--- src/rtl/cla_pipe_adder_if.sv ---
// Operand/result streaming bundle for cla_pipe_adder: valid/ready on both the
// operand side and the result side.
interface cla_pipe_adder_if #(
  parameter int WIDTH = 16
);
  logic             in_valid;
  logic             in_ready;
  logic [WIDTH-1:0] a;
  logic [WIDTH-1:0] b;
  logic             cin;
  logic             sub;
  logic             out_valid;
  logic             out_ready;
  logic [WIDTH-1:0] s;
  logic             cout;
  logic             ovf;

  modport master (
    output in_valid, a, b, cin, sub, out_ready,
    input  in_ready, out_valid, s, cout, ovf
  );

  modport slave (
    input  in_valid, a, b, cin, sub, out_ready,
    output in_ready, out_valid, s, cout, ovf
  );
endinterface

--- src/rtl/cla_pipe_adder.sv ---
// Pipelined carry-lookahead adder/subtractor: one BLOCK-bit lookahead group per
// stage behind an input register, globally stalled by result back-pressure.
module cla_pipe_adder #(
  parameter int WIDTH = 16,
  parameter int BLOCK = 4
) (
  input  logic            clk,
  input  logic            rst_n,
  cla_pipe_adder_if.slave bus
);
  localparam int NSTAGES = WIDTH / BLOCK;

  if (((WIDTH % BLOCK) != 0) || (WIDTH < BLOCK)) begin : g_bad_cfg
    $error("cla_pipe_adder: WIDTH must be a non-zero multiple of BLOCK");
  end

  // Returns {carry out, carry into group MSB, group sum}; every carry is a flat
  // sum of products over g/p/ci so no carry waits on its neighbour.
  function automatic logic [BLOCK+1:0] cla_group(input logic [BLOCK-1:0] ga,
                                                 input logic [BLOCK-1:0] gb,
                                                 input logic             ci);
    logic [BLOCK-1:0] g;
    logic [BLOCK-1:0] p;
    logic [BLOCK:0]   c;
    logic             acc;
    logic             pr;
    g    = ga & gb;
    p    = ga ^ gb;
    c    = '0;
    c[0] = ci;
    for (int i = 0; i < BLOCK; i++) begin
      acc = g[i];
      pr  = p[i];
      for (int j = i - 1; j >= 0; j--) begin
        acc = acc | (pr & g[j]);
        pr  = pr & p[j];
      end
      c[i+1] = acc | (pr & ci);
    end
    return {c[BLOCK], c[BLOCK-1], p ^ c[BLOCK-1:0]};
  endfunction

  logic             adv_s;
  logic             iv_r;
  logic             ic_r;
  logic [WIDTH-1:0] ia_r;
  logic [WIDTH-1:0] ib_r;
  logic             ovf_r;

  assign adv_s = bus.out_ready | ~stg[NSTAGES-1].vld_r;

  // Input register; subtraction is folded into b and the stage-0 carry here.
  always_ff @(posedge clk or negedge rst_n) begin
    if (!rst_n) begin
      iv_r <= 1'b0;
      ia_r <= '0;
      ib_r <= '0;
      ic_r <= 1'b0;
    end else if (adv_s) begin
      iv_r <= bus.in_valid;
      ia_r <= bus.a;
      ib_r <= bus.sub ? ~bus.b : bus.b;
      ic_r <= bus.sub ? 1'b1 : bus.cin;
    end
  end

  for (genvar k = 0; k < NSTAGES; k++) begin : stg
    logic             vld_s;
    logic             ci_s;
    logic [WIDTH-1:0] a_s;
    logic [WIDTH-1:0] b_s;
    logic [WIDTH-1:0] sum_s;
    logic [WIDTH-1:0] sum_nxt_s;
    logic [BLOCK+1:0] res_s;
    logic             vld_r;
    logic             c_r;
    logic [WIDTH-1:0] a_r;
    logic [WIDTH-1:0] b_r;
    logic [WIDTH-1:0] sum_r;

    if (k == 0) begin : g_src
      assign vld_s = iv_r;
      assign a_s   = ia_r;
      assign b_s   = ib_r;
      assign ci_s  = ic_r;
      assign sum_s = '0;
    end else begin : g_src
      assign vld_s = stg[k-1].vld_r;
      assign a_s   = stg[k-1].a_r;
      assign b_s   = stg[k-1].b_r;
      assign ci_s  = stg[k-1].c_r;
      assign sum_s = stg[k-1].sum_r;
    end

    assign res_s = cla_group(a_s[k*BLOCK +: BLOCK], b_s[k*BLOCK +: BLOCK], ci_s);

    // Merge this stage's group into the partially de-skewed sum.
    always_comb begin
      sum_nxt_s                     = sum_s;
      sum_nxt_s[k*BLOCK +: BLOCK]   = res_s[BLOCK-1:0];
    end

    // Stage register: operand skew, group carry, and finished sum groups.
    always_ff @(posedge clk or negedge rst_n) begin
      if (!rst_n) begin
        vld_r <= 1'b0;
        c_r   <= 1'b0;
        a_r   <= '0;
        b_r   <= '0;
        sum_r <= '0;
      end else if (adv_s) begin
        vld_r <= vld_s;
        c_r   <= res_s[BLOCK+1];
        a_r   <= a_s;
        b_r   <= b_s;
        sum_r <= sum_nxt_s;
      end
    end

    if (k == NSTAGES - 1) begin : g_flags
      logic unused_s;
      assign unused_s = ^{a_r, b_r};

      // Signed overflow from the carries into and out of the MSB.
      always_ff @(posedge clk or negedge rst_n) begin
        if (!rst_n) begin
          ovf_r <= 1'b0;
        end else if (adv_s) begin
          ovf_r <= res_s[BLOCK+1] ^ res_s[BLOCK];
        end
      end
    end else begin : g_flags
      logic unused_s;
      assign unused_s = res_s[BLOCK];
    end
  end

  assign bus.in_ready  = adv_s;
  assign bus.out_valid = stg[NSTAGES-1].vld_r;
  assign bus.s         = stg[NSTAGES-1].sum_r;
  assign bus.cout      = stg[NSTAGES-1].c_r;
  assign bus.ovf       = ovf_r;
endmodule
--- src/flat_wrapper.sv ---
// flat-port wrapper written by rule: the top's interface ports become plain ports
module cla_pipe_adder_flat 
#(
  parameter int WIDTH = 16,
  parameter int BLOCK = 4
)
  (clk, rst_n, bus_in_valid, bus_a, bus_b, bus_cin, bus_sub, bus_out_ready, bus_in_ready, bus_out_valid, bus_s, bus_cout, bus_ovf);
  cla_pipe_adder_if #(.WIDTH(WIDTH)) bus_i ();
  input  logic clk;
  input  logic rst_n;
  input wire logic [$bits(bus_i.in_valid)-1:0] bus_in_valid;
  input wire logic [$bits(bus_i.a)-1:0] bus_a;
  input wire logic [$bits(bus_i.b)-1:0] bus_b;
  input wire logic [$bits(bus_i.cin)-1:0] bus_cin;
  input wire logic [$bits(bus_i.sub)-1:0] bus_sub;
  input wire logic [$bits(bus_i.out_ready)-1:0] bus_out_ready;
  output wire logic [$bits(bus_i.in_ready)-1:0] bus_in_ready;
  output wire logic [$bits(bus_i.out_valid)-1:0] bus_out_valid;
  output wire logic [$bits(bus_i.s)-1:0] bus_s;
  output wire logic [$bits(bus_i.cout)-1:0] bus_cout;
  output wire logic [$bits(bus_i.ovf)-1:0] bus_ovf;
  assign bus_i.in_valid = bus_in_valid;
  assign bus_i.a = bus_a;
  assign bus_i.b = bus_b;
  assign bus_i.cin = bus_cin;
  assign bus_i.sub = bus_sub;
  assign bus_i.out_ready = bus_out_ready;
  assign bus_in_ready = bus_i.in_ready;
  assign bus_out_valid = bus_i.out_valid;
  assign bus_s = bus_i.s;
  assign bus_cout = bus_i.cout;
  assign bus_ovf = bus_i.ovf;
  cla_pipe_adder #(.WIDTH(WIDTH), .BLOCK(BLOCK)) u_core (.clk(clk), .rst_n(rst_n), .bus(bus_i));
endmodule
--- config.mk ---
export PLATFORM = asap7
export DESIGN_NAME = cla_pipe_adder_flat
export DESIGN_NICKNAME = d
export VERILOG_FILES = /design/src/rtl/cla_pipe_adder_if.sv /design/src/rtl/cla_pipe_adder.sv /design/src/flat_wrapper.sv
export SDC_FILE = /design/constraint.sdc
export NUM_CORES = 1
export LEC_CHECK = 0
export BUFFER_PORTS_ARGS = -buffer_cell BUFx2_ASAP7_75t_R
export CAP_MARGIN = 20
export CORE_MARGIN = 1.2
export CORE_UTILIZATION = 30
export CORNER = WC
export DETAILED_ROUTE_END_ITERATION = 8
export PLACE_DENSITY = 0.58
export RECOVER_POWER = 25
export SETUP_SLACK_MARGIN = 10.0
export SYNTH_ARGS = -nofsm -noshare
export SYNTH_HDL_FRONTEND = slang
export SYNTH_SLANG_ARGS = --single-unit
--- constraint.sdc ---
# times in ps, capacitances in fF
create_clock -name clk -period 530 [get_ports clk]
set_input_delay 106 -clock clk [delete_from_list [all_inputs] [get_ports clk]]
set_output_delay 106 -clock clk [all_outputs]
set_load 3 [all_outputs]
--- asap7_excerpts/config.mk ---
# From asap7/config.mk (excerpt)
# A value set with ?= is a default, which the design's own settings replace.
export DONT_USE_CELLS          = *x1p*_ASAP7* *xp*_ASAP7*
export DONT_USE_CELLS          += SDF* ICG*
export MIN_ROUTING_LAYER       ?= M2
export MIN_CLK_ROUTING_LAYER   ?= M4
export MAX_ROUTING_LAYER       ?= M7
--- asap7_excerpts/tech.lef ---
# From asap7/lef/asap7_tech_1x_201209.lef (excerpt)
LAYER M2
  TYPE ROUTING ;
  DIRECTION HORIZONTAL ;
  WIDTH 0.018 ;
  PITCH 0.045 0.036 ;
END M2
LAYER M3
  TYPE ROUTING ;
  DIRECTION VERTICAL ;
  PITCH 0.036 ;
  WIDTH 0.018 ;
END M3
LAYER M4
  TYPE ROUTING ;
  DIRECTION HORIZONTAL ;
  PITCH 0.048 ;
  WIDTH 0.024 ;
END M4
LAYER M5
  TYPE ROUTING ;
  DIRECTION VERTICAL ;
  PITCH 0.048 ;
  WIDTH 0.024 ;
END M5
LAYER M6
  TYPE ROUTING ;
  DIRECTION HORIZONTAL ;
  PITCH 0.064 ;
  WIDTH 0.032 ;
END M6
LAYER M7
  TYPE ROUTING ;
  DIRECTION VERTICAL ;
  PITCH 0.064 ;
  WIDTH 0.032 ;
  TYPE ROUTING ;
  DIRECTION VERTICAL ;
END M7
# From asap7/lef/asap7sc7p5t_28_R_1x_220121a.lef (excerpt)
SITE asap7sc7p5t
  CLASS CORE ;
  SIZE 0.054 BY 0.270 ;
END asap7sc7p5t
--- asap7_excerpts/setRC.tcl ---
# From asap7/setRC.tcl (excerpt)
# Resistance in kohm and capacitance in fF, per um of wire. Final timing uses extracted values instead.
set_layer_rc -layer M2 -resistance 4.62311E-02 -capacitance 1.84542E-01
set_layer_rc -layer M3 -resistance 3.63251E-02 -capacitance 1.53955E-01
set_layer_rc -layer M4 -resistance 2.03083E-02 -capacitance 1.89434E-01
set_layer_rc -layer M5 -resistance 1.93005E-02 -capacitance 1.71593E-01
set_layer_rc -layer M6 -resistance 1.18619E-02 -capacitance 1.76146E-01
set_layer_rc -layer M7 -resistance 1.25311E-02 -capacitance 1.47030E-01
set_wire_rc -signal -resistance 3.23151E-02 -capacitance 1.73323E-01
set_wire_rc -clock -resistance 5.13971E-02 -capacitance 1.44549E-01
--- asap7_excerpts/cells.lib ---
/* Excerpt of the cell library that the flow read, with its values unchanged. It holds, for a
   selection of cell families, the type with the most instances after synthesis of run 1. Some cells
   of the worst setup path after layout of run 1 are included. Delay tables are given for some arcs
   of that path. Units and nominal conditions, the same in each file, are given once. Other cells,
   attributes and tables are omitted. */
/* asap7/lib/NLDM/asap7sc7p5t_AO_RVT_SS_nldm_211120.lib.gz */
library (asap7sc7p5t_AO_RVT_SS_nldm_211120) {
  delay_model : table_lookup;
  capacitive_load_unit (1,ff);
  leakage_power_unit : "1pW";
  time_unit : "1ps";
  voltage_unit : "1V";
  nom_temperature : 100;
  nom_voltage : 0.63;
  operating_conditions (PVT_0P63V_100C) {
    process : 1;
    temperature : 100;
    voltage : 0.63;
  }
  cell (AOI21x1_ASAP7_75t_R) {
    area : 0.11664;
    leakage_power () {
      value : 1808.77;
    }
    pin (Y) {
      direction : output;
      function : "(!A1 * !B) + (!A2 * !B)";
    }
    pin (A1) {
      direction : input;
      capacitance : 1.02945;
    }
    pin (A2) {
      direction : input;
      capacitance : 0.885352;
    }
    pin (B) {
      direction : input;
      capacitance : 1.06635;
    }
  }
}
/* asap7/lib/NLDM/asap7sc7p5t_INVBUF_RVT_SS_nldm_220122.lib.gz */
library (asap7sc7p5t_INVBUF_RVT_SS_nldm_211120) {
  lu_table_template (delay_template_7x7_x1) {
    variable_1 : input_net_transition;
    variable_2 : total_output_net_capacitance;
  }
  cell (INVx6_ASAP7_75t_R) {
    area : 0.11664;
    pin (Y) {
      direction : output;
      function : "!A";
      timing () {
        related_pin : "A";
        timing_sense : negative_unate;
        timing_type : combinational;
        cell_fall (delay_template_7x7_x1) {
          index_1 ("5, 10, 20, 40, 80, 160, 320");
          index_2 ("5.76, 11.52, 23.04, 46.08, 92.16, 184.32, 368.64");
          values ( \
            "8.98402, 13.6831, 23.1768, 41.8141, 79.2529, 154.174, 303.738", \
            "10.7832, 15.5528, 25.0474, 43.7452, 81.1393, 155.977, 305.636", \
            "14.3528, 19.3218, 28.7177, 47.5227, 84.9262, 159.835, 309.483", \
            "19.4705, 26.2577, 36.5412, 55.052, 92.5138, 166.96, 316.606", \
            "26.1943, 35.9227, 49.9347, 70.6609, 107.875, 182.604, 331.663", \
            "35.3353, 49.0932, 68.8849, 97.3217, 139.126, 213.389, 362.247", \
            "47.6647, 66.7403, 94.6643, 134.007, 192.092, 275.606, 426.062" \
          );
        }
      }
    }
    pin (A) {
      direction : input;
      capacitance : 3.23191;
    }
  }
}
/* asap7/lib/NLDM/asap7sc7p5t_SEQ_RVT_SS_nldm_220123.lib */
library (asap7sc7p5t_SEQ_RVT_SS_nldm_220123) {
  lu_table_template (delay_template_7x7) {
    variable_1 : input_net_transition;
    variable_2 : total_output_net_capacitance;
  }
  cell (DFFASRHQNx1_ASAP7_75t_R) {
    area : 0.37908;
    leakage_power () {
      value : 4004.39;
    }
    pin (QN) {
      direction : output;
      function : "IQN";
      timing () {
        related_pin : "CLK";
        timing_sense : non_unate;
        timing_type : rising_edge;
        cell_fall (delay_template_7x7) {
          index_1 ("5, 10, 20, 40, 80, 160, 320");
          index_2 ("0.72, 1.44, 2.88, 5.76, 11.52, 23.04, 46.08");
          values ( \
            "80.3453, 89.6984, 103.894, 124.444, 157.11, 215.258, 327.35", \
            "82.1774, 91.5516, 105.75, 126.286, 158.988, 217.08, 329.112", \
            "85.879, 95.2297, 109.433, 129.978, 162.66, 220.817, 332.963", \
            "92.7843, 102.134, 116.347, 136.878, 169.595, 227.733, 339.94", \
            "103.8, 113.186, 127.4, 147.952, 180.674, 238.76, 350.848", \
            "119.48, 128.851, 143.06, 163.615, 196.357, 254.443, 366.515", \
            "141.763, 151.05, 165.217, 185.76, 218.484, 276.574, 388.898" \
          );
        }
      }
    }
    pin (CLK) {
      direction : input;
      capacitance : 0.433982;
    }
    pin (D) {
      direction : input;
      capacitance : 0.527811;
    }
    pin (RESETN) {
      direction : input;
      capacitance : 0.704025;
    }
    pin (SETN) {
      direction : input;
      capacitance : 1.02641;
    }
    ff (IQN,IQNN) {
      clear : "!SETN";
      clocked_on : "CLK";
      next_state : "!D";
      preset : "!RESETN";
    }
  }
}
/* asap7/lib/NLDM/asap7sc7p5t_SIMPLE_RVT_SS_nldm_211120.lib.gz */
library (asap7sc7p5t_SIMPLE_RVT_SS_nldm_211120) {
  lu_table_template (delay_template_7x7_x1) {
    variable_1 : input_net_transition;
    variable_2 : total_output_net_capacitance;
  }
  cell (AND2x2_ASAP7_75t_R) {
    area : 0.08748;
    leakage_power () {
      value : 2258.46;
    }
    pin (Y) {
      direction : output;
      function : "(A * B)";
    }
    pin (A) {
      direction : input;
      capacitance : 0.447496;
    }
    pin (B) {
      direction : input;
      capacitance : 0.490388;
    }
  }
  cell (NOR2x1_ASAP7_75t_R) {
    area : 0.08748;
    pin (Y) {
      direction : output;
      function : "(!A * !B)";
      timing () {
        related_pin : "A";
        timing_sense : negative_unate;
        timing_type : combinational;
        cell_rise (delay_template_7x7_x1) {
          index_1 ("5, 10, 20, 40, 80, 160, 320");
          index_2 ("0.72, 1.44, 2.88, 5.76, 11.52, 23.04, 46.08");
          values ( \
            "13.9447, 18.5948, 27.7935, 46.1048, 82.6606, 155.765, 301.882", \
            "15.5768, 20.2614, 29.4979, 47.8339, 84.4189, 157.523, 303.64", \
            "18.4022, 23.1218, 32.4145, 50.7577, 87.365, 160.451, 306.575", \
            "22.2957, 27.9085, 37.6717, 56.067, 92.5607, 165.852, 312.005", \
            "26.8562, 33.9783, 45.6601, 66.0198, 102.768, 176.001, 321.897", \
            "31.4828, 40.9986, 56.349, 81.5461, 122.905, 196.282, 341.894", \
            "34.6355, 47.5962, 68.7047, 101.421, 152.659, 235.855, 382.04" \
          );
        }
      }
    }
    pin (A) {
      direction : input;
      capacitance : 0.940205;
    }
    pin (B) {
      direction : input;
      capacitance : 0.955654;
    }
  }
}
== The excerpt's cells in the synthesized netlist of run 1 ==
{| class="wikitable"
|+ Cells by type
! library cell !! count !! area (µm²)
|-
| DFFASRHQNx1 || 131 || 49.659
|-
| AND2x2 || 66 || 5.774
|-
| AOI21x1 || 60 || 6.998
|-
| NOR2x1 || 38 || 3.324
|-
| types not in the excerpt (20) || 226 || 22.555
|-
| all cells || 521 || 88.311
|}

== Cell delays on the worst setup path of the routed design of run 1 ==
Loads are pin plus wire capacitance. Wire resistance can move a delay away from a plain table lookup.

* Kind: reg-to-output
* Launch clock arrival: 123.1 ps

{| class="wikitable"
|+ Arcs
! library cell !! pins !! transitions !! input wire delay (ps) !! input transition (ps) !! load (fF) !! arc delay (ps) !! output arrival (ps)
|-
| DFFASRHQNx1 || CLK->QN || rise->fall || 0.0 || 22.5 || 1.64 || 98.0 || 221.1
|-
| NOR2x1 || A->Y || fall->rise || 0.1 || 47.0 || 3.88 || 45.5 || 266.6
|-
| INVx6 || A->Y || rise->fall || 0.3 || 65.8 || 38.01 || 50.6 || 317.5
|-
| BUFx2 || A->Y || fall->fall || 3.5 || 87.7 || 3.35 || 58.7 || 379.6
|}

* Data arrival time: 380.1 ps
* Data required time: 424.0 ps
* Slack: 43.9 ps

==> impl_metrics.env, run 1 <==
export IMPL_p_per_area_nw_per_um2=10300
export IMPL_path_max_fanout=39
export IMPL_avgViaCountPerCell=5.76
export IMPL_drc=0
export IMPL_max_cap_violations=0
export IMPL_fin_skew_ps=8.22
export IMPL_overflow=0
export IMPL_use_m4_pct=1.92
export IMPL_max_freq_ghz=2.06
export IMPL_slew_violations=54
export IMPL_drt_wirelength_per_cell_um=1.66
export IMPL_busiest_layer="M2"
export IMPL_io_buffers=57
export IMPL_first_global_vias=4505
export IMPL_dieArea_um2=382
export IMPL_yosysTopAreaCell="DFFASRHQNx1"
export IMPL_multiInputGateArea_um2=34.6
export IMPL_cts_setup_buffers=0
export IMPL_die_h_um=19.6
export IMPL_vias=4860
export IMPL_crit_type="flip-flop to output pin"
export IMPL_synthCells=521
export IMPL_grt_max_degree=74
export IMPL_crit_required_ps=424
export IMPL_drive_gt1_share_pct=33.6
export IMPL_use_m2_pct=11.8
export IMPL_seq_area_frac_synth_pct=56.2
export IMPL_cts_reportedPaths_clkPinSlew_ps=23
export IMPL_ios=58
export IMPL_clk_latency_ps=124
export IMPL_worstSetupEndpointType="output pin"
export IMPL_arrival_ps=380
export IMPL_status="complete, but fails checks"
export IMPL_finalSetupViolCount=0
export IMPL_gp_congestion=0.521
export IMPL_fin_total_pwr_mw=1.09
export IMPL_dr_pass1_iters=3
export IMPL_seq_area_um2=49.7
export IMPL_layout_min_cycle_time_ps=486
export IMPL_fin_tns_setup_ps=0
export IMPL_start_util_pct=30.9
export IMPL_whs_ps=12.1
export IMPL_ant_nets=0
export IMPL_hp_class="primary input to flip-flop"
export IMPL_synth_distinct_cells=24
export IMPL_violations="slew limit"
export IMPL_worstMarginPinSlew_ps=382
export IMPL_n_antenna_cell=0
export IMPL_hold_viol_final=0
export IMPL_post_cts_resized=0
export IMPL_cts_buffers=17
export IMPL_worst_slew_margin_rel_pct=-19.3
export IMPL_hold_buffers=1
export IMPL_syn_mean_instance_area_um2=0.170
export IMPL_netlist_top_cells_area="DFFASRHQNx1, AOI21x1, AND2x2, AO21x1, XOR2x2"
export IMPL_hpwl_um=918
export IMPL_htree_num_levels=4
export IMPL_grt_use_total_pct=4.66
export IMPL_drtIter0Drc=100
export IMPL_m3_usage_pct=7.91
export IMPL_synth_seq_cells=131
export IMPL_cts_max_path_buffers=2
export IMPL_wl_um=1400
export IMPL_grt_pass1_wl_um=2300
export IMPL_tritoncts="built"
export IMPL_fin_nets=753
export IMPL_critPathLaunchType="flip-flop"
export IMPL_n_fill_cell=1355
export IMPL_ir_drop_v=0.00281
export IMPL_cts_root_buf="BUFx4"
export IMPL_core_um2=286
export IMPL_die_w_um=19.6
export IMPL_cts_sinks=131
export IMPL_area_growth_syn_to_layout_pct=19.7
export IMPL_rsz0062_at_grt="no"
export IMPL_rows=62
export IMPL_yosys_warnings=1
export IMPL_netlist_area_um2=88.3
export IMPL_synth_top_area_share_pct=56.2
export IMPL_period_share_pct=91.7
export IMPL_p_leak_nw=908
-- final timing paths --
check | start | end | slack [ps] | cells past startpoint
max | u_core.bus.out_valid | bus_in_ready | 44 | 3
min | bus_a[11] | u_core.ia_r[11] | 12 | 2
max reg2reg | u_core.stg[1].a_r[8] | u_core.stg[2].c_r | 121 | 7
min reg2reg | u_core.stg[0].a_r[13] | u_core.stg[1].a_r[13] | 73 | 1
max in group asynchronous | rst_n | u_core.iv_r | 201 | 3
min in group asynchronous | rst_n | u_core.bus.s[4] | 76 | 2
-- cell families after synthesis --
logic type	Yosys count	share of synthesized area, %
and+or+nand+nor	134	13.3
AOI/OAI and AO/OA	136	16.0
xor gates and xnor gates	35	6.39
other	1	0.0495
adders and majority gates	19	3.48
buffers and inverters	65	4.54
DFF	131	56.2
-- registers in the layout, summed over array words and instances, names as in the netlist --
register and count:
u_core.bus.cout 1, u_core.bus.out_valid 1, u_core.bus.ovf 1, u_core.bus.s 16, u_core.ia_r 16, u_core.ib_r 16
u_core.ic_r 1, u_core.iv_r 1, u_core.stg.a_r 24, u_core.stg.b_r 24, u_core.stg.c_r 3, u_core.stg.sum_r 24
u_core.stg.vld_r 3
-- area by class of cell --
class,count,share of cell area [%]
Tie cell,131,5.42
Clock buffer,25,4.41
Clock inverter,7,0.510
Multi-Input combinational cell,324,32.7
Inverter,33,1.43
Sequential cell,131,47.0
Timing Repair Buffer,69,5.13
Tap cell,124,3.42
-- worst max-delay path, cell delays in order, from the launching register on --
cell and delay, ps:
DFFASRHQNx1 98, NOR2x1 45, INVx6 51, BUFx2 59
-- per-stage QoR --
stage	instance area, µm²	setup slack (ps)	instances	util (%)
after floorplan	94.0	144	651	-
after global placement	101	121	811	35.2
after detailed placement	101	121	811	35.2
after CTS	106	36.7	844	37.1
after global routing	106	23.5	844	37.0
final	106	43.9	844	37.0
-- where the power goes --
part / leakage [nW] / total (mW) / internal (mW) / switching, mW
combinational: 472 / 0.402 / 0.219 / 0.183
clock: 102 / 0.234 / 0.144 / 0.0896
sequential: 333 / 0.450 / 0.376 / 0.0746
-- cells in the mapped netlist (all sizes together) --
cell / number
AOI21: 60
MAJ: 11
NOR2: 38
XNOR2: 13
NAND2: 28
AND2: 66
OAI21: 2
AO21: 46
XOR2: 22
OR3: 1
BUF: 32
OR2: 1
DFFASRHQN: 131
AO32: 1
OA21: 27
FA: 8
TIEHI: 1
INV: 33
-- routing by layer --
layer  vias to the layer above  routed length (µm)  part of all wire [%]
M7                           -                   0                     0
M6                           0                   0                     0
M5                           0                  41                   2.9
M4                          41                  85                   6.1
M3                         169                 611                    44
M2                        2770                 661                    47
M1                        1880                   -                     -
-- placed cells by master, fill, tap and decap left out, types with 4 or more instances in the layout --
master	Yosys	routed
AND2x2	66	66
AO21x1	44	44
AOI21x1	60	60
BUFx10	0	16
BUFx2	25	63
BUFx6f	2	4
BUFx8	0	7
DFFASRHQNx1	131	131
FAx1	8	8
INVx1	32	32
INVx3	0	5
MAJx2	11	11
NAND2x1	28	28
NOR2x1	38	38
OA21x2	27	27
TIEHIx1	1	131
XNOR2x2	12	12
XOR2x2	21	21
Note: power is estimated with default switching activity, not from simulation.
==> inputs of run 2 (changes only) <==
--- a/config.mk
+++ b/config.mk
@@ -7,11 +7,13 @@
 export LEC_CHECK = 0
 export BUFFER_PORTS_ARGS = -buffer_cell BUFx2_ASAP7_75t_R
 export CAP_MARGIN = 20
+export CELL_PAD_IN_SITES_DETAIL_PLACEMENT = 1
+export CELL_PAD_IN_SITES_GLOBAL_PLACEMENT = 1
 export CORE_MARGIN = 1.2
 export CORE_UTILIZATION = 30
 export CORNER = WC
 export DETAILED_ROUTE_END_ITERATION = 8
-export PLACE_DENSITY = 0.58
+export PLACE_DENSITY = 0.65
 export RECOVER_POWER = 25
 export SETUP_SLACK_MARGIN = 10.0
 export SYNTH_ARGS = -nofsm -noshare
==> run 2 against run 1 <==
Highest routed layer unchanged. Count of clock-buffer cells in the layout rose by 2. Sequential cell count is the same. Utilization increased by 0.082 points. Power rose by 1.6%. Critical path type unchanged. The run still ends with slew limit unresolved. Critical endpoint unchanged. Clock power grew 6%. Non-clock buffer count unchanged. Via count grew 2.0%. Global-route usage grew 0.26 points. Final cell count shrank 0.12%. Final area up 0.22%. Die area is the same. Largest power group unchanged.
==> impl_metrics.env, run 2 (synthesis results as in run 1) <==
export IMPL_status="complete, but fails checks"
export IMPL_violations="slew limit"
export IMPL_grt_pass1_wl_um=2460
export IMPL_fin_nets=753
export IMPL_period_share_pct=92.5
export IMPL_first_global_vias=4932
export IMPL_hp_class="primary input to flip-flop"
export IMPL_ir_drop_v=0.00251
export IMPL_die_w_um=19.6
export IMPL_cts_buffers=17
export IMPL_slew_violations=68
export IMPL_dieArea_um2=382
export IMPL_cts_reportedPaths_clkPinSlew_ps=24
export IMPL_crit_path_cell_trace="NOR2x1 > INVx6 > BUFx2"
export IMPL_hpwl_um=1030
export IMPL_worstSetupEndpointType="output pin"
export IMPL_max_cap_violations=0
export IMPL_fin_cells=843
export IMPL_start_util_pct=30.9
export IMPL_ios=58
export IMPL_post_cts_resized=0
export IMPL_critPathMaxStageDelay_ps=99
export IMPL_avgViaCountPerCell=5.88
export IMPL_cts_sinks=131
export IMPL_drt_wirelength_per_cell_um=1.75
export IMPL_arrival_ps=384
export IMPL_dp_cells=811
export IMPL_n_fill_cell=1568
export IMPL_postLayoutCoreUtil_pct=37.1
export IMPL_grt_max_degree=74
export IMPL_fin_skew_ps=8.59
export IMPL_rsz0062_at_grt="no"
export IMPL_hold_viol_final=0
export IMPL_rows=62
export IMPL_cts_max_path_buffers=2
export IMPL_design_area_um2=106
export IMPL_clk_latency_ps=124
export IMPL_wl_um=1470
export IMPL_fin_total_pwr_mw=1.10
export IMPL_die_h_um=19.6
export IMPL_ant_nets=0
export IMPL_fin_tns_setup_ps=0
export IMPL_reg_top3="u_core.stg.a_r x24, u_core.stg.b_r x24, u_core.stg.sum_r x24"
export IMPL_drive_gt1_share_pct=33.5
export IMPL_dr_pass1_iters=3
export IMPL_n_antenna_cell=0
export IMPL_place_ws_ps=82.1
export IMPL_worstMarginPinSlew_ps=456
export IMPL_vias=4957
export IMPL_critPathBufInv=2
export IMPL_drc=0
export IMPL_crit_type="flip-flop to output pin"
export IMPL_crit_required_ps=424
export IMPL_max_freq_ghz=2.04
export IMPL_final_setup_worst_slack_ps=39.6
export IMPL_crit_family="buffers and inverters"
export IMPL_cts_root_buf="BUFx4"
export IMPL_critPathLaunchType="flip-flop"
export IMPL_overflow=0
export IMPL_layout_min_cycle_time_ps=490
export IMPL_p_per_area_nw_per_um2=10400
export IMPL_whs_ps=11.7
export IMPL_htree_num_levels=4
export IMPL_tritoncts="built"
export IMPL_drtIter0Drc=122
export IMPL_area_growth_syn_to_layout_pct=20.0
export IMPL_finalSetupViolCount=0
export IMPL_worst_slew_margin_rel_pct=-42.5
export IMPL_layout_common_cells="DFFASRHQNx1, TIEHIx1, AND2x2, BUFx2, AOI21x1"
export IMPL_path_max_fanout=48
export IMPL_gp_congestion=0.518
export IMPL_placed_area_um2=101
export IMPL_io_buffers=57
export IMPL_core_um2=286
export IMPL_p_leak_nw=915
export IMPL_grt_use_total_pct=4.92
export IMPL_critPathSlowestCell="DFFASRHQNx1"
==> run 2: changes by cell type in the layout (fill, tap and decap cells not counted) <==
cell and change:
BUFx10 +8, BUFx3 +3, BUFx5 -2, BUFx8 -7, INVx3 -4, INVx4 +1
==> run 2: per-layer routing <==
metal / up-vias / global-route usage [%] / routed length (µm)
M5: 0 / 1.75 / 53
M7: - / 0 / 0
M6: 0 / 0 / 0
M3: 146 / 9.64 / 714
M2: 2884 / 11.0 / 626
M4: 46 / 1.76 / 77
M1: 1881 / - / -
==> run 2: where the power goes <==
part | leakage (nW) | switching, mW | internal [mW] | total, mW
logic | 471 | 0.185 | 0.220 | 0.406
registers | 333 | 0.0750 | 0.376 | 0.451
clock network | 111 | 0.0881 | 0.159 | 0.247
total | 915 | 0.348 | 0.754 | 1.10
==> run 2: final timing paths <==
check,startpoint,to,slack [ps],cells past startpoint
max,u_core.bus.out_valid,bus_in_ready,40,3
min reg2reg,u_core.stg[1].b_r[14],u_core.stg[2].b_r[14],75,1
max reg2reg,u_core.bus.out_valid,u_core.ia_r[0],110,4
min,bus_a[15],u_core.ia_r[15],12,2
min in group asynchronous,rst_n,u_core.bus.s[4],113,2
max in group asynchronous,rst_n,u_core.stg[1].b_r[11],91,3
==> run 2: layout make-up <==
type	instances	area [µm²]	share of cell area, %
Clock buffer	27	5.15	4.86
Multi-Input combinational cell	324	34.6	32.6
Clock inverter	4	0.335	0.316
Sequential cell	131	49.7	46.9
Tie cell	131	5.73	5.41
Inverter	33	1.52	1.43
Timing Repair Buffer	69	5.38	5.08
Tap cell	124	3.62	3.41
==> run 2: repair_timing <==
item / in CTS / in global routing
setup buffers: 0 / 0
setup endpoints to repair: 0 / 0
endpoints found under the hold margin: 0 / 10
hold buffers: 0 / 1
==> inputs of run 3 (changes only) <==
--- a/config.mk
+++ b/config.mk
@@ -5,6 +5,7 @@
 export SDC_FILE = /design/constraint.sdc
 export NUM_CORES = 1
 export LEC_CHECK = 0
+export ABC_AREA = 1
 export BUFFER_PORTS_ARGS = -buffer_cell BUFx2_ASAP7_75t_R
 export CAP_MARGIN = 20
 export CELL_PAD_IN_SITES_DETAIL_PLACEMENT = 1
==> run 3 against run 2 <==
The run still ends with slew limit unresolved. Register-to-register slack improved by 15 ps. Final cell count is 4.9% higher. Area after synthesis rose by 1.8%. Power up 1.7%. Sequential cell count unchanged. Die area grew 1.6%. Critical endpoint unchanged. Final area rose by 0.44%. Utilization fell by 0.77 points. Hold slack better by 0.91 ps. Global-route usage is essentially flat. First-iteration DRC count fell by 33%.
==> impl_metrics.env, run 3 <==
export IMPL_status="complete, but fails checks"
export IMPL_violations="slew limit"
export IMPL_io_buffers=57
export IMPL_cts_buffers=17
export IMPL_ir_drop_v=0.00301
export IMPL_final_setup_worst_slack_ps=47.8
export IMPL_fin_total_pwr_mw=1.12
export IMPL_yosys_warnings=1
export IMPL_cts_root_buf="BUFx4"
export IMPL_syn_mean_instance_area_um2=0.160
export IMPL_yosysTopAreaCell="DFFASRHQNx1"
export IMPL_period_share_pct=91.0
export IMPL_ant_nets=0
export IMPL_dp_cells=851
export IMPL_synthTopCellsByCount="DFFASRHQNx1, AO21x1, NOR2x1"
export IMPL_worstSetupEndpointType="output pin"
export IMPL_grt_max_degree=94
export IMPL_fin_cells=884
export IMPL_whs_path_depth=2
export IMPL_wl_m2_um=690
export IMPL_synth_seq_cells=131
export IMPL_n_antenna_cell=0
export IMPL_rsz0062_at_grt="no"
export IMPL_tritoncts="built"
export IMPL_die_h_um=19.7
export IMPL_layout_min_cycle_time_ps=482
export IMPL_cts_sinks=131
export IMPL_gp_congestion=0.515
export IMPL_synthCells=562
export IMPL_slew_violations=65
export IMPL_crit_required_ps=424
export IMPL_netlist_top_cells_area="DFFASRHQNx1, AO21x1, NOR2x1, XOR2x2, OAI21x1"
export IMPL_critPathLaunchType="flip-flop"
export IMPL_max_freq_ghz=2.07
export IMPL_grt_pass1_wl_um=2430
export IMPL_wl_m3_um=646
export IMPL_design_area_um2=106
export IMPL_synth_top_flop_cell="DFFASRHQNx1"
export IMPL_synth_distinct_cells=25
export IMPL_die_w_um=19.7
export IMPL_hp_class="primary input to flip-flop"
export IMPL_wl_m4_um=85
export IMPL_clock_power_share_pct=20.9
export IMPL_cts_setup_buffers=0
export IMPL_worstMarginPinSlew_ps=430
export IMPL_worst_slew_margin_rel_pct=-34.4
export IMPL_whs_ps=12.6
export IMPL_dr_pass1_iters=3
export IMPL_path_max_fanout=34
export IMPL_htree_num_levels=4
export IMPL_hold_viol_final=0
export IMPL_layout_common_cells="DFFASRHQNx1, TIEHIx1, AO21x1, NOR2x1"
export IMPL_drc=0
export IMPL_grt_use_total_pct=4.87
export IMPL_seq_area_um2=49.7
export IMPL_seq_area_frac_synth_pct=55.2
export IMPL_overflow=0
export IMPL_reg_top3="u_core.stg.a_r x24, u_core.stg.b_r x24, u_core.stg.sum_r x24"
export IMPL_n_fill_cell=1653
export IMPL_start_util_pct=30.7
export IMPL_multiInputGateArea_um2=33.9
export IMPL_synth_top_area_share_pct=55.2
export IMPL_cts_max_path_buffers=2
export IMPL_pwr_share_comb_pct=38.9
export IMPL_switching_share_pct=34.5
export IMPL_postLayoutCoreUtil_pct=36.3
export IMPL_cts_reportedPaths_clkPinSlew_ps=23
export IMPL_clk_latency_ps=123
export IMPL_max_cap_violations=0
export IMPL_hpwl_um=1000
export IMPL_pwr_share_seq_pct=40.1
export IMPL_fin_nets=791
export IMPL_first_global_vias=4805
export IMPL_dieArea_um2=388
export IMPL_p_switching_uw=387
export IMPL_area_growth_syn_to_layout_pct=18.4
export IMPL_p_per_area_nw_per_um2=10500
export IMPL_drtIter0Drc=82
export IMPL_rows=63
export IMPL_crit_type="flip-flop to output pin"
export IMPL_drt_wirelength_per_cell_um=1.66
export IMPL_core_um2=293
export IMPL_yosysMostFrequentCell="DFFASRHQNx1"
export IMPL_finalSetupViolCount=0
export IMPL_async_reset_ff_share_pct=100
export IMPL_placed_area_um2=101
export IMPL_ios=58
export IMPL_netlist_area_um2=89.9
export IMPL_drive_gt1_share_pct=20.7
export IMPL_place_ws_ps=108
export IMPL_arrival_ps=376
export IMPL_internal_power_uw=734
export IMPL_wl_um=1470
export IMPL_fin_tns_setup_ps=0
export IMPL_avgViaCountPerCell=5.81
export IMPL_fin_skew_ps=8.76
export IMPL_reg2regPathDepth=4
export IMPL_p_leak_nw=890
export IMPL_vias=5134
-- run 3: changes by cell type in the layout (fill, tap and decap cells not counted), sizes merged, moves of 27 or more --
cell	delta
OAI21	+32
AND2	-50
INV	+38
AOI21	-54
AO21	+51
OR3	+27
NOR2	+46
-- run 3: final cells by class --
type | count | share of cell area [%]
well taps | 126 | 3.45
clock buffers | 26 | 4.41
inverters | 69 | 2.94
tie cells | 131 | 5.38
multi-input cells | 328 | 31.9
clock inverters | 6 | 0.466
repair buffers | 67 | 4.81
flip-flops and latches | 131 | 46.7
-- run 3: kinds of logic (layout without fill, tap and decap cells) --
logic type,count (synthesis),after routing,synth area share [%]
XOR/XNOR,32,32,5.73
buffers and inverters,102,168,6.94
other,1,131,0.0487
AND/OR/NAND/NOR,137,137,13.5
AO/OA/AOI/OAI,151,151,16.7
flip-flops,131,131,55.2
adder cells (fa/ha/maj),8,8,1.82
-- run 3: per-layer routing --
layer  up-vias  share of wire (%)  track usage [%]
M1        2001                  -                -
M2        2940                 47             12.4
M3         156                 44             8.33
M4          37                5.8             1.74
M5           0                3.3             1.76
M6           0                  0                0
M7           -                  0                0
-- run 3: final timing paths --
check                           slack [ps]                endpoint                   start
worst max-delay path                    48            bus_in_ready    u_core.bus.out_valid
worst min-delay path                    13          u_core.ia_r[8]                bus_a[8]
worst max register to register         124         u_core.bus.cout    u_core.bus.out_valid
worst min register to register          74  u_core.stg[2].sum_r[2]  u_core.stg[1].sum_r[2]
max in group asynchronous              125  u_core.stg[2].sum_r[6]                   rst_n
min in group asynchronous              106         u_core.ia_r[15]                   rst_n
-- run 3: repair_timing --
action,4_1_cts,5_1_grt
hold buffers,1,0
gates resized for setup,0,1
hold endpoints to repair,1,0
setup endpoints to repair,0,1
-- run 3: worst max-delay path: stages (launching register included) --
cell,delay (ps)
DFFASRHQNx1,100
NOR2x2,38
INVx5,51
BUFx2,57
-- run 3: power groups by stage --
| stage | Clock (mW) | Combinational (mW) | Sequential [mW] |
|---|---|---|---|
| final | 0.235 | 0.437 | 0.450 |
| after global routing | 0.247 | 0.466 | 0.458 |
| after CTS | 0.238 | 0.443 | 0.451 |
| after detailed placement | 0 | 0.442 | 0.455 |
| after global placement | 0 | 0.438 | 0.455 |
| after floorplan | 0 | 0.394 | 0.445 |
